===== src/rtl/ysyx22041405_wbu.sv =====
// rtl/ysyx22041405_wbu.sv - write-back unit: 2-entry retire FIFO, load extraction, optional instret (YSYX22041405_INSTRET_EN)
module ysyx22041405_wbu #(
  parameter int WIDTH = 32
) (
  input  logic             clk,
  input  logic             rst,
  input  logic             in_valid,
  output logic             in_ready,
  input  logic [WIDTH-1:0] in_alu_result,
  input  logic [WIDTH-1:0] in_pc_add4,
  input  logic [WIDTH-1:0] in_mem_rdata,
  input  logic [1:0]       in_wb_sel,
  input  logic [2:0]       in_ld_type,
  input  logic [4:0]       in_rd,
  input  logic             in_rf_wen,
  input  logic             halt,
  output logic             rf_we,
  output logic [4:0]       rf_waddr,
  output logic [WIDTH-1:0] rf_wdata,
  output logic             commit
`ifdef YSYX22041405_INSTRET_EN
  ,
  output logic [63:0]      instret
`endif
);

  logic [WIDTH-1:0] alu_q   [2];
  logic [WIDTH-1:0] pc4_q   [2];
  logic [WIDTH-1:0] rdata_q [2];
  logic [1:0]       sel_q   [2];
  logic [2:0]       ldt_q   [2];
  logic [4:0]       rd_q    [2];
  logic             wen_q   [2];

  logic       head_q, head_d;
  logic       tail_q, tail_d;
  logic [1:0] count_q, count_d;

  logic push, retire;
  logic [WIDTH-1:0] byte_sh, half_sh, ld_data, wb_data;

  // Ready depends only on occupancy, so a full FIFO never accepts even while retiring.
  assign in_ready = (count_q != 2'd2);
  assign push     = in_valid && in_ready;
  assign retire   = (count_q != 2'd0) && !halt;

  // Pointer and occupancy next-state; push and pop together leave count unchanged.
  always_comb begin
    head_d  = head_q;
    tail_d  = tail_q;
    count_d = count_q;
    if (push)   tail_d = ~tail_q;
    if (retire) head_d = ~head_q;
    case ({push, retire})
      2'b10:   count_d = count_q + 2'd1;
      2'b01:   count_d = count_q - 2'd1;
      default: count_d = count_q;
    endcase
  end

  // Pointer/occupancy registers; reset empties the FIFO without retiring anything.
  always_ff @(posedge clk or negedge rst) begin
    if (!rst) begin
      head_q  <= 1'b0;
      tail_q  <= 1'b0;
      count_q <= 2'd0;
    end else begin
      head_q  <= head_d;
      tail_q  <= tail_d;
      count_q <= count_d;
    end
  end

  // Entry storage, written at the tail on each accepted instruction.
  always_ff @(posedge clk or negedge rst) begin
    if (!rst) begin
      for (int i = 0; i < 2; i++) begin
        alu_q[i]   <= '0;
        pc4_q[i]   <= '0;
        rdata_q[i] <= '0;
        sel_q[i]   <= 2'b00;
        ldt_q[i]   <= 3'b000;
        rd_q[i]    <= 5'd0;
        wen_q[i]   <= 1'b0;
      end
    end else if (push) begin
      alu_q[tail_q]   <= in_alu_result;
      pc4_q[tail_q]   <= in_pc_add4;
      rdata_q[tail_q] <= in_mem_rdata;
      sel_q[tail_q]   <= in_wb_sel;
      ldt_q[tail_q]   <= in_ld_type;
      rd_q[tail_q]    <= in_rd;
      wen_q[tail_q]   <= in_rf_wen;
    end
  end

  // Load extraction from the head word; halfword offset ignores addr[0].
  always_comb begin
    byte_sh = rdata_q[head_q] >> {alu_q[head_q][1:0], 3'b000};
    half_sh = rdata_q[head_q] >> {alu_q[head_q][1], 4'b0000};
    ld_data = rdata_q[head_q];
    case (ldt_q[head_q])
      3'b000:  ld_data = {{(WIDTH-8){byte_sh[7]}}, byte_sh[7:0]};
      3'b001:  ld_data = {{(WIDTH-16){half_sh[15]}}, half_sh[15:0]};
      3'b100:  ld_data = {{(WIDTH-8){1'b0}}, byte_sh[7:0]};
      3'b101:  ld_data = {{(WIDTH-16){1'b0}}, half_sh[15:0]};
      default: ld_data = rdata_q[head_q];
    endcase
  end

  // Write-back source select and register-file port; data is forced to zero when not writing.
  always_comb begin
    wb_data = '0;
    case (sel_q[head_q])
      2'b00:   wb_data = alu_q[head_q];
      2'b01:   wb_data = ld_data;
      2'b10:   wb_data = pc4_q[head_q];
      default: wb_data = '0;
    endcase
    commit   = retire;
    rf_we    = retire && wen_q[head_q] && (sel_q[head_q] != 2'b11) && (rd_q[head_q] != 5'd0);
    rf_waddr = rd_q[head_q];
    rf_wdata = rf_we ? wb_data : '0;
  end

`ifdef YSYX22041405_INSTRET_EN
  logic [63:0] instret_q;
  // Retired-instruction counter, wraps naturally at 2^64.
  always_ff @(posedge clk or negedge rst) begin
    if (!rst)        instret_q <= 64'd0;
    else if (commit) instret_q <= instret_q + 64'd1;
  end
  assign instret = instret_q;
`endif

endmodule

===== config.mk =====
export PLATFORM = asap7
export DESIGN_NAME = ysyx22041405_wbu
export DESIGN_NICKNAME = d
export VERILOG_FILES = /design/src/rtl/ysyx22041405_wbu.sv
export SDC_FILE = /design/constraint.sdc
export NUM_CORES = 1
export LEC_CHECK = 0
export BUFFER_PORTS_ARGS = -buffer_cell BUFx2_ASAP7_75t_R
export CORE_ASPECT_RATIO = 2
export CORE_UTILIZATION = 59
export CORNER = BC
export DETAILED_ROUTE_END_ITERATION = 6
export PLACE_DENSITY = 0.89
export SLEW_MARGIN = 10
export SYNTH_ARGS = -nofsm -noshare
export SYNTH_HDL_FRONTEND = slang
export SYNTH_SLANG_ARGS = --single-unit

===== constraint.sdc =====
# times in ps, capacitances in fF
create_clock -name clk -period 300 [get_ports clk]
set_input_delay 45 -clock clk [delete_from_list [all_inputs] [get_ports clk]]
set_output_delay 45 -clock clk [all_outputs]
set_load 10 [all_outputs]

==> impl_results.md, run 1 <==
* Outcome: finished, violations left
* Failing checks: setup timing
* Register area share after synthesis at 48.1%
* Final setup margin at -67.1 ps
* Initial Util at between 50% and 60%
* Unrepaired setup endpoints after global routing: true
* Final min period at 367 ps
* Req. time, crit path at 255 ps
* DRC viols at 0
* First-pass GRT wire length at just under 7 mm
* Highest Signal Layer: M6
* Yosys top cell area share at 48.1%
* TritonCTS buffer count at 12
* Final net count at 1805
* Post-synth top area cell: DFFASRHQNx1
* Tot Pwr at 7.83 mW
* H-tree levels at 1
* Period utilization at 122%
* GRT Overall Usage at 14.6%
* Share of cells above drive strength 1 at 33.9%
* Compound-gate portion of the synthesized area at 25.3%
* Vias in the first global route at 12.6k
* Largest family of logic cells by synthesized area: compound AO/OA/AOI/OAI gates
* Number of distinct library cells after synthesis at 26
* CP Capture Type: output port
* Post-Synthesis Cell Area at 172 um^2
* Yosys reg bits at around 220
* CTS tree: built
* Slew Limit Headroom at between 50 and 60%
* Worst-skew pair later-pin latency at 62 ps
* HP Class: primary input to flip-flop
* WL per Instance at 2.36 um
* Core area at 288 um^2
* Inst Count DP at 1733
* PortBufs at 150
* M3 wire len at 2.31 mm
* TNS Setup at -2076 ps
* Die H at between 20 and 30 um
* Data arrival, critical path at 322 ps
* Crit path max fanout at 8
* Final Non-Filler Cells at 1878
* Number of max-slew violations in the final report at 0
* Final setup vio count at 33
* Placed wire-length estimate at 2.98 mm
* Area contributors post-synth: DFFASRHQNx1, AO21x1, NOR2x1
* Clock skew at 6.06 ps
* RD Place Congestion at 0.621
* CTS max path bufs at 3
* Root Buffer: BUFx8
* Hold Violations, Final at 0
* Adder-cell share of the synthesized area at 0%
* Average cell area after synthesis at 0.140 um^2
* Leak at 108 nW
* Class of the most critical setup path: flip-flop to output port
* Clk sinks at roughly 220
* Routed via count at 13.6k
* Clk slew on worst S/H paths at between 20 and 25 ps
* Final Cell Area at 215 um^2
* Gr ovfl total at 0
* Placed Area at between 150 and 200 um^2
* M4 wire length at 720 um
* Die width at 14.1 um
* Actual slew at the worst max-slew pin at 142 ps
* # diodes at 0
* First-pass DRT Iterations at 4
* Via density at 7.25
* CP Launch Type: flip-flop
* Synth Warn # at 1
* DIE AREA at 367 um^2
* WL M2 at 1.23 mm
* Area grow syn2layout at 25.1%
* Cell count after synthesis at roughly 1.2k
* Final ANT Viol Nets at 0
* # rows at 89
* Aggregate routed wire length at 4.43 mm
* Fmax at about 2700 MHz
* VDD IR-drop max at about 12 mV
* Pin count of the biggest net entering global routing at 66
* I/O Pins at 151
* Max cap viols at 0
* Post-synthesis simple-gate area fraction at between 20% and 30%
* WHS at roughly 4.4 ps
* Commonest non-fill, non-tap cells in the layout: AO21x1, NOR2x1, BUFx2
* Xor and xnor area share after synthesis at 0.374%
* DRT iter0 DRCs at 380
* Total power density per cell area at 36500 nW/um^2
* Most common library cell in the layout ignoring fill and taps: AO21x1
final timing paths:
check                                       from      endpoint  slack (ps)  cells after the start
worst max register to register        count_q[1]    rdata_q[9]          53                      6
worst min-delay path            in_mem_rdata[13]   rdata_q[13]           4                      3
min in group asynchronous                    rst     pc4_q[57]          12                      2
worst min register to register         pc4_q[37]     pc4_q[37]          50                      2
max in group asynchronous                    rst   rdata_q[60]         192                      3
worst max-delay path                      head_q  rf_wdata[15]         -67                     10
power breakdown:
| part | internal, mW | switching [mW] | total, mW | leakage (nW) |
|---|---|---|---|---|
| registers | 1.87 | 0.472 | 2.34 | 25.1 |
| clock network | 0.408 | 0.390 | 0.797 | 4.48 |
| logic | 2.28 | 2.41 | 4.69 | 78.6 |
what timing repair did:
item | in CTS | in global routing
endpoints found under the setup margin | 33 | 33
setup buffers | 8 | 2
hold endpoints to repair | 214 | 1
hold buffers | 108 | 1
pin swaps | 34 | 8
gates resized for setup | 127 | 3
cloned | 6 | 0
cells in the mapped netlist:
cell	count
NOR2x1	229
DFFASRHQNx1	218
AND2x4	1
OR4x1	2
AND2x2	47
AOI21x1	21
AND3x1	12
AO21x1	264
AO32x1	10
AND4x1	3
BUFx6f	4
OR5x1	1
OA21x2	73
INVx1	67
INVx4	1
TIEHIx1	1
OR2x2	15
NAND2x1	85
OA211x2	70
OAI21x1	7
BUFx4f	1
AO211x2	1
XNOR2x2	4
BUFx2	79
OR3x1	2
BUFx3	7
layout make-up:
cell class	count	area [um^2]
clock buffers	18	4.36
fillers	1158	73.4
repair inverters	1	0.0583
flip-flops and latches	218	82.6
repair buffers	327	29.4
well taps	178	5.19
clock inverters	2	0.671
tie cells	218	9.54
multi-input cells	848	79.9
inverters	68	3.02
routing by layer:
layer / track usage (%) / vias up
M7: 0 / -
M6: 0 / 0
M5: 3.65 / 2
M4: 3.91 / 130
M3: 32.0 / 1388
M2: 31.8 / 7284
M1: - / 4806
critical path, stage by stage, from the launching register on:
cell,delay (ps)
DFFASRHQNx1,46
BUFx3,21
BUFx6f,16
AND2x2,16
AO21x2,24
AND2x2,19
OA21x2,21
OR2x6,23
OR3x1,21
AO32x1,27
BUFx6f,18
state kept, by name (all words and copies together) (netlist names):
register  cells
count_q       2
ldt_q         6
rdata_q      64
alu_q        64
pc4_q        64
tail_q        1
wen_q         2
sel_q         4
rd_q         10
head_q        1
per-stage QoR:
step	setup slack, ps	util, %
global route	-67.9	74.5
finish	-67.1	74.5
detailed placement	-8.92	68.2
global placement	-4.59	68.2
CTS	-56.2	74.4
floorplan	-5.68	-
kinds of logic after synthesis:
kind of cell / count (synthesis)
compound gates: 446
xor+xnor: 4
buf+inv: 159
flops: 218
other cells: 1
simple gates: 397
(Power assumes the default switching activity.)
==> run 2, diff against run 1 <==
--- a/config.mk
+++ b/config.mk
@@ -7,6 +7,7 @@
 export LEC_CHECK = 0
 export BUFFER_PORTS_ARGS = -buffer_cell BUFx2_ASAP7_75t_R
 export CORE_ASPECT_RATIO = 2
+export CORE_MARGIN = 0.75
 export CORE_UTILIZATION = 59
 export CORNER = BC
 export DETAILED_ROUTE_END_ITERATION = 6
==> impl_results.md, run 2 (synthesized netlist as in run 1, its figures left out) <==
* Outcome: finished, violations left
* Failing checks: setup timing
* Final Non-Filler Cells at 1892 (+0.75%)
* M3 wire len at 2.37 mm (+2.6%)
* Area grow syn2layout at 25.6%
* CP Capture Type: output port
* RD Place Congestion at 0.593 (-4.5%)
* Commonest non-fill, non-tap cells in the layout: AO21x1, NOR2x1, BUFx2
* Inst Count DP at 1751 (+1.0%)
* Max cap viols at 0 (unchanged)
* WHS at 1.04 ps (-3.32 ps)
* Combinational power share at 59.8% (about the same)
* # diodes at 0 (unchanged)
* Period utilization at 119% (-3.8 points)
* Most common library cell in the layout ignoring fill and taps: AO21x1
* DRT iter0 DRCs at 399 (+5.0%)
* PortBufs at 150 (unchanged)
* M4 wire length at 556 um (-23%)
* Clk sinks at 218 (unchanged)
* Unrepaired setup endpoints after global routing: true
* Pin count of the biggest net entering global routing at 68 (+3.0%)
* Number of max-slew violations in the final report at 0 (unchanged)
* H-tree levels at 1 (unchanged)
* Class of the most critical setup path: flip-flop to output port
* M4 GRT Util at 2.99% (-0.92 points)
* Final setup margin at -55.8 ps (+11.3 ps)
* M3 usage at 34.5% (+2.5 points)
* Sw frac at 41.2% (-0.55 points)
* Pre-CTS setup slack at -7.85 ps (+1.07 ps)
* Share of cells above drive strength 1 at 34.7% (+0.77 points)
* Actual slew at the worst max-slew pin at 198 ps (+56.4 ps)
* Vias in the first global route at 12.5k (-1.4%)
* Clock skew at 6.23 ps (+0.171 ps)
* Clk slew on worst S/H paths at 22 ps (about the same)
* # rows at 89 (unchanged)
* Die H at 25.6 um (-1.9%)
* Registers with the most flip-flops: alu_q x64, pc4_q x64, rdata_q x64
* Leak at 109 nW (+0.69%)
* Slew Limit Headroom at 38.1% (-18 points)
* Hold Violations, Final at 0 (unchanged)
* Initial Util at 59.3% (-0.27 points)
* CTS max path bufs at 3 (unchanged)
* DRC viols at 0 (unchanged)
* Routed via count at 13.4k (-1.5%)
* Worst-skew pair later-pin latency at 62 ps (about the same)
* WL per Instance at 2.24 um (-5.0%)
* VDD IR-drop max at 11.0 mV (-12%)
* Fmax at 2810 MHz (+3.2%)
* Final net count at 1819 (+0.78%)
* CTS tree: built
* Via density at 7.09 (-2.2%)
* M2 Use GR at 30.5% (-1.3 points)
* First-pass GRT wire length at 6.48 mm (-4.9%)
* Root Buffer: BUFx8
* Tot Pwr at 7.85 mW (+0.21%)
* First-pass DRT Iterations at 4 (unchanged)
* CP Launch Type: flip-flop
* Final ANT Viol Nets at 0 (unchanged)
* Req. time, crit path at 255 ps (about the same)
* Aggregate routed wire length at 4.24 mm (-4.3%)
* Reg power frac at 30.0% (about the same)
* GRT Overall Usage at 14.8% (+0.20 points)
* Data arrival, critical path at 311 ps (-11 ps)
* DIE AREA at 347 um^2 (-5.4%)
* Core area at 289 um^2 (+0.45%)
* Crit path max fanout at 8 (unchanged)
* Die width at 13.6 um (-3.6%)
* Internal Dissipation at 4.61 mW (+1.2%)
* HP Class: primary input to asynchronous set/reset pin
* Final min period at 356 ps (-11.3 ps)
* I/O Pins at 151 (unchanged)
* Gr ovfl total at 0 (unchanged)
* Placed wire-length estimate at 3.00 mm (+0.52%)
* Busiest grt layer: M3
* Total power density per cell area at 36400 nW/um^2 (-0.24%)
* TritonCTS buffer count at 12 (unchanged)
* Final setup vio count at 33 (unchanged)
* Sw power at 3.24 mW (-1.1%)
* Clk pwr share at 10.2% (about the same)
* WL M2 at 1.16 mm (-5.8%)
-- run 2: changes by cell type in the layout (fill, tap and decap cells not counted), sizes merged --
cell	change
BUF	+13
INV	+2
CKINVDC	-1
-- run 2: path summary, 6_finish.rpt --
path | start | endpoint | slack (ps) | cells past startpoint
setup / recovery | head_q | rf_wdata[25] | -56 | 10
hold / removal | rst | rdata_q[4] | 1 | 2
setup reg to reg | count_q[1] | pc4_q[37] | 53 | 6
hold reg to reg | pc4_q[37] | pc4_q[37] | 50 | 2
max in group asynchronous | rst | alu_q[44] | 178 | 3
min in group clk | in_mem_rdata[2] | rdata_q[2] | 3 | 3
-- run 2: area by class of cell --
type                    count  area [um^2]
clock buffers              16         4.37
flip-flops and latches    218         82.6
repair buffers            342         30.3
inverters                  68         3.03
tie cells                 218         9.54
multi-input cells         848         80.1
well taps                 178         5.19
fillers                  1249         73.7
clock inverters             4        0.539
-- run 2: power groups by stage --
| stage | Sequential [mW] | Combinational (mW) | Clock [mW] |
|---|---|---|---|
| after floorplan | 2.31 | 3.64 | 0 |
| after global placement | 2.36 | 4.29 | 0 |
| after detailed placement | 2.37 | 4.34 | 0 |
| after CTS | 2.35 | 4.57 | 0.796 |
| after global routing | 2.38 | 4.84 | 0.824 |
| final | 2.35 | 4.70 | 0.799 |
-- run 2: timing repair --
item | in CTS | in global routing
hold buffers | 105 | 3
hold endpoints to repair | 228 | 5
resized for setup | 109 | 21
cloned | 3 | 1
endpoints found under the setup margin | 33 | 33
pin swaps | 26 | 22
setup buffers | 5 | 4
-- run 2: worst max-delay path, cell delays in order (launching register included) --
cell and delay [ps]:
DFFASRHQNx1 42, BUFx6f 19, BUFx12f 15, AND2x4 15, AOI21x1 17, AND4x1 27
OA21x2 22, AO211x2 29, OA21x2 23, OA21x2 17, BUFx6f 16
-- run 2: per-stage QoR --
step,area (um^2),TNS (ps),util (%)
2_1_floorplan,181,-40.1,-
3_3_place_gp,198,-20.3,68.4
3_5_place_dp,198,-108,68.4
4_1_cts,214,-1585,74.0
5_1_grt,216,-1866,74.5
6_report,216,-1672,74.5
-- run 2: layer usage --
layer	up-vias	share of wire, %
M1	4834	-
M2	7298	27
M3	1148	56
M4	132	13
M5	0	3.6
M6	0	0
M7	-	0
==> run 3, diff against run 2 <==
--- a/config.mk
+++ b/config.mk
@@ -11,7 +11,7 @@
 export CORE_UTILIZATION = 59
 export CORNER = BC
 export DETAILED_ROUTE_END_ITERATION = 6
-export PLACE_DENSITY = 0.89
+export PLACE_DENSITY = 0.81
 export SLEW_MARGIN = 10
 export SYNTH_ARGS = -nofsm -noshare
 export SYNTH_HDL_FRONTEND = slang
==> impl_results.md, run 3 (synthesized netlist as in run 1, its figures left out) <==
* Routed via count at 13.1k (-2.2%)
* WL per Instance at 2.18 um (-2.9%)
* GRT Overall Usage at 14.6% (-0.17 points)
* Aggregate routed wire length at 4.14 mm (-2.5%)
* First-pass GRT wire length at 6.39 mm (-1.3%)
* TritonCTS buffer count at 12 (unchanged)
* Area grow syn2layout at 26.2%
* Clk slew on worst S/H paths at 22 ps (about the same)
* Share of cells above drive strength 1 at 34.8% (+0.11 points)
* Class of the most critical setup path: flip-flop to output port
* Die width at 13.6 um (unchanged)
* CTS max path bufs at 3 (unchanged)
* DRC viols at 0 (unchanged)
* Outcome: finished, violations left
* Max cap viols at 0 (unchanged)
* HP Class: primary input to flip-flop
* M3 wire len at 2.28 mm (-3.7%)
* Clk sinks at 218 (unchanged)
* Actual slew at the worst max-slew pin at 122 ps (-75.9 ps)
* WHS at 3.68 ps (+2.64 ps)
* Period utilization at 118% (-0.87 points)
* Pre-CTS setup slack at -4.81 ps (+3.04 ps)
* Registers with the most flip-flops: alu_q x64, pc4_q x64, rdata_q x64
* Failing checks: setup timing
* Total power density per cell area at 36300 nW/um^2 (-0.15%)
* Req. time, crit path at 255 ps (about the same)
* WL M2 at 1.25 mm (+8.0%)
* Vias in the first global route at 12.2k (-2.1%)
* Commonest non-fill, non-tap cells in the layout: AO21x1, BUFx2, NOR2x1
* # diodes at 0 (unchanged)
* DIE AREA at 347 um^2 (unchanged)
* Final net count at 1828 (+0.49%)
* Sw power at 3.21 mW (-0.67%)
* Tot Pwr at 7.87 mW (+0.29%)
* Clk pwr share at 10.4% (+0.2 points)
* Final setup margin at -53.2 ps (+2.62 ps)
* Hold Violations, Final at 0 (unchanged)
* Depth of the worst register-to-register path at 6 (unchanged)
* Slew Limit Headroom at 61.8% (+24 points)
* Sw frac at 40.8% (-0.40 points)
* Placed wire-length estimate at 3.04 mm (+1.5%)
* Final ANT Viol Nets at 0 (unchanged)
* Combinational power share at 59.7% (about the same)
* Utilization after layout at 74.9% (+0.33 points)
* Unrepaired setup endpoints after global routing: true
* CP Launch Type: flip-flop
* Core area at 289 um^2 (unchanged)
* Via density at 6.90 (-2.6%)
* Final min period at 353 ps (-2.62 ps)
* RD Place Congestion at 0.649 (+9.4%)
* Leak at 110 nW (+0.93%)
* # rows at 89 (unchanged)
* Data arrival, critical path at 308 ps (-3 ps)
* Highest Signal Layer: M5
* Number of max-slew violations in the final report at 0 (unchanged)
* Crit path max fanout at 16 (+8)
* Final setup vio count at 33 (unchanged)
* Internal Dissipation at 4.66 mW (+0.97%)
* Fmax at 2830 MHz (+0.74%)
* Gr ovfl total at 0 (unchanged)
* Clock skew at 6.73 ps (+0.498 ps)
* Root Buffer: BUFx8
* CP Capture Type: output port
* CP most frequent cell: OA21x2
* I/O Pins at 151 (unchanged)
* Initial Util at 59.3% (unchanged)
* Worst-skew pair later-pin latency at 63 ps (about the same)
* VDD IR-drop max at 9.66 mV (-12%)
* Worst-path cell chain: BUFx6f, INVx6, BUFx3, AOI21x1, AND4x1, OA21x2, AO211x2, OA21x2, OA21x2, BUFx6f
* Pin count of the biggest net entering global routing at 64 (-5.9%)
* Max stage delay on crit path at 43 ps (about the same)
* H-tree levels at 1 (unchanged)
* Most common library cell in the layout ignoring fill and taps: AO21x1
* CTS tree: built
* First-pass DRT Iterations at 4 (unchanged)
* DRT iter0 DRCs at 329 (-18%)
* M4 wire length at 484 um (-13%)
* PortBufs at 150 (unchanged)
* Die H at 25.6 um (unchanged)
* Reg power frac at 29.9% (about the same)
* Hold Crit Depth at 3
* CP max stage cell: DFFASRHQNx1
## run 3: cell types whose count changed in the layout (fill, tap and decap cells not counted), sizes merged
cell	delta
BUF	+11
INV	-1
CKINVDC	-1
## run 3: cell type report
class                           count  area (um^2)
Timing Repair Buffer              351         31.3
Tap cell                          178         5.19
Inverter                           68         3.05
Multi-Input combinational cell    848         79.9
Clock buffer                       18         4.61
Tie cell                          218         9.54
Fill cell                        1462         72.8
Sequential cell                   218         82.6
Clock inverter                      2        0.321
## run 3: layer usage
metal,up-vias,track usage [%]
M6,0,0
M1,4852,-
M3,1014,33.9
M4,109,2.28
M7,-,0
M2,7145,31.7
M5,0,3.06
## run 3: worst paths after layout
kind	slack (ps)	from	to
min	4	in_pc_add4[2]	pc4_q[2]
max reg2reg	63	count_q[1]	rdata_q[62]
min in group asynchronous	10	rst	rdata_q[62]
max in group asynchronous	201	rst	rd_q[5]
max	-53	head_q	rf_wdata[31]
min reg2reg	50	pc4_q[37]	pc4_q[37]
## run 3: what timing repair did
action	CTS	global route
setup buffers	3	1
hold buffers	110	1
endpoints found under the hold margin	229	2
pin swaps	31	3
resized for setup	118	4
gates cloned	4	0
setup endpoints to repair	33	33
## run 3: worst max-delay path, delay by kind of cell, from the launching register on
family	cells	cell delay, ps
simple gates	1	25
compound gates	5	108
buf+inv	4	63
flops	1	43
## run 3: power groups by stage
stage	clock network [mW]	logic, mW	registers, mW
after floorplan	0	3.64	2.31
after global placement	0	4.38	2.37
after detailed placement	0	4.41	2.37
after CTS	0.822	4.64	2.35
after global routing	0.848	4.85	2.38
final	0.821	4.70	2.35
## run 3: through the flow
step                instances  setup TNS (ps)  instance area (um^2)
global route             1901           -1866                   217
finish                   1901           -1572                   217
floorplan                1442           -40.1                   181
CTS                      1899           -1483                   216
global placement         1762           -2.05                   199
detailed placement       1762           -52.2                   199
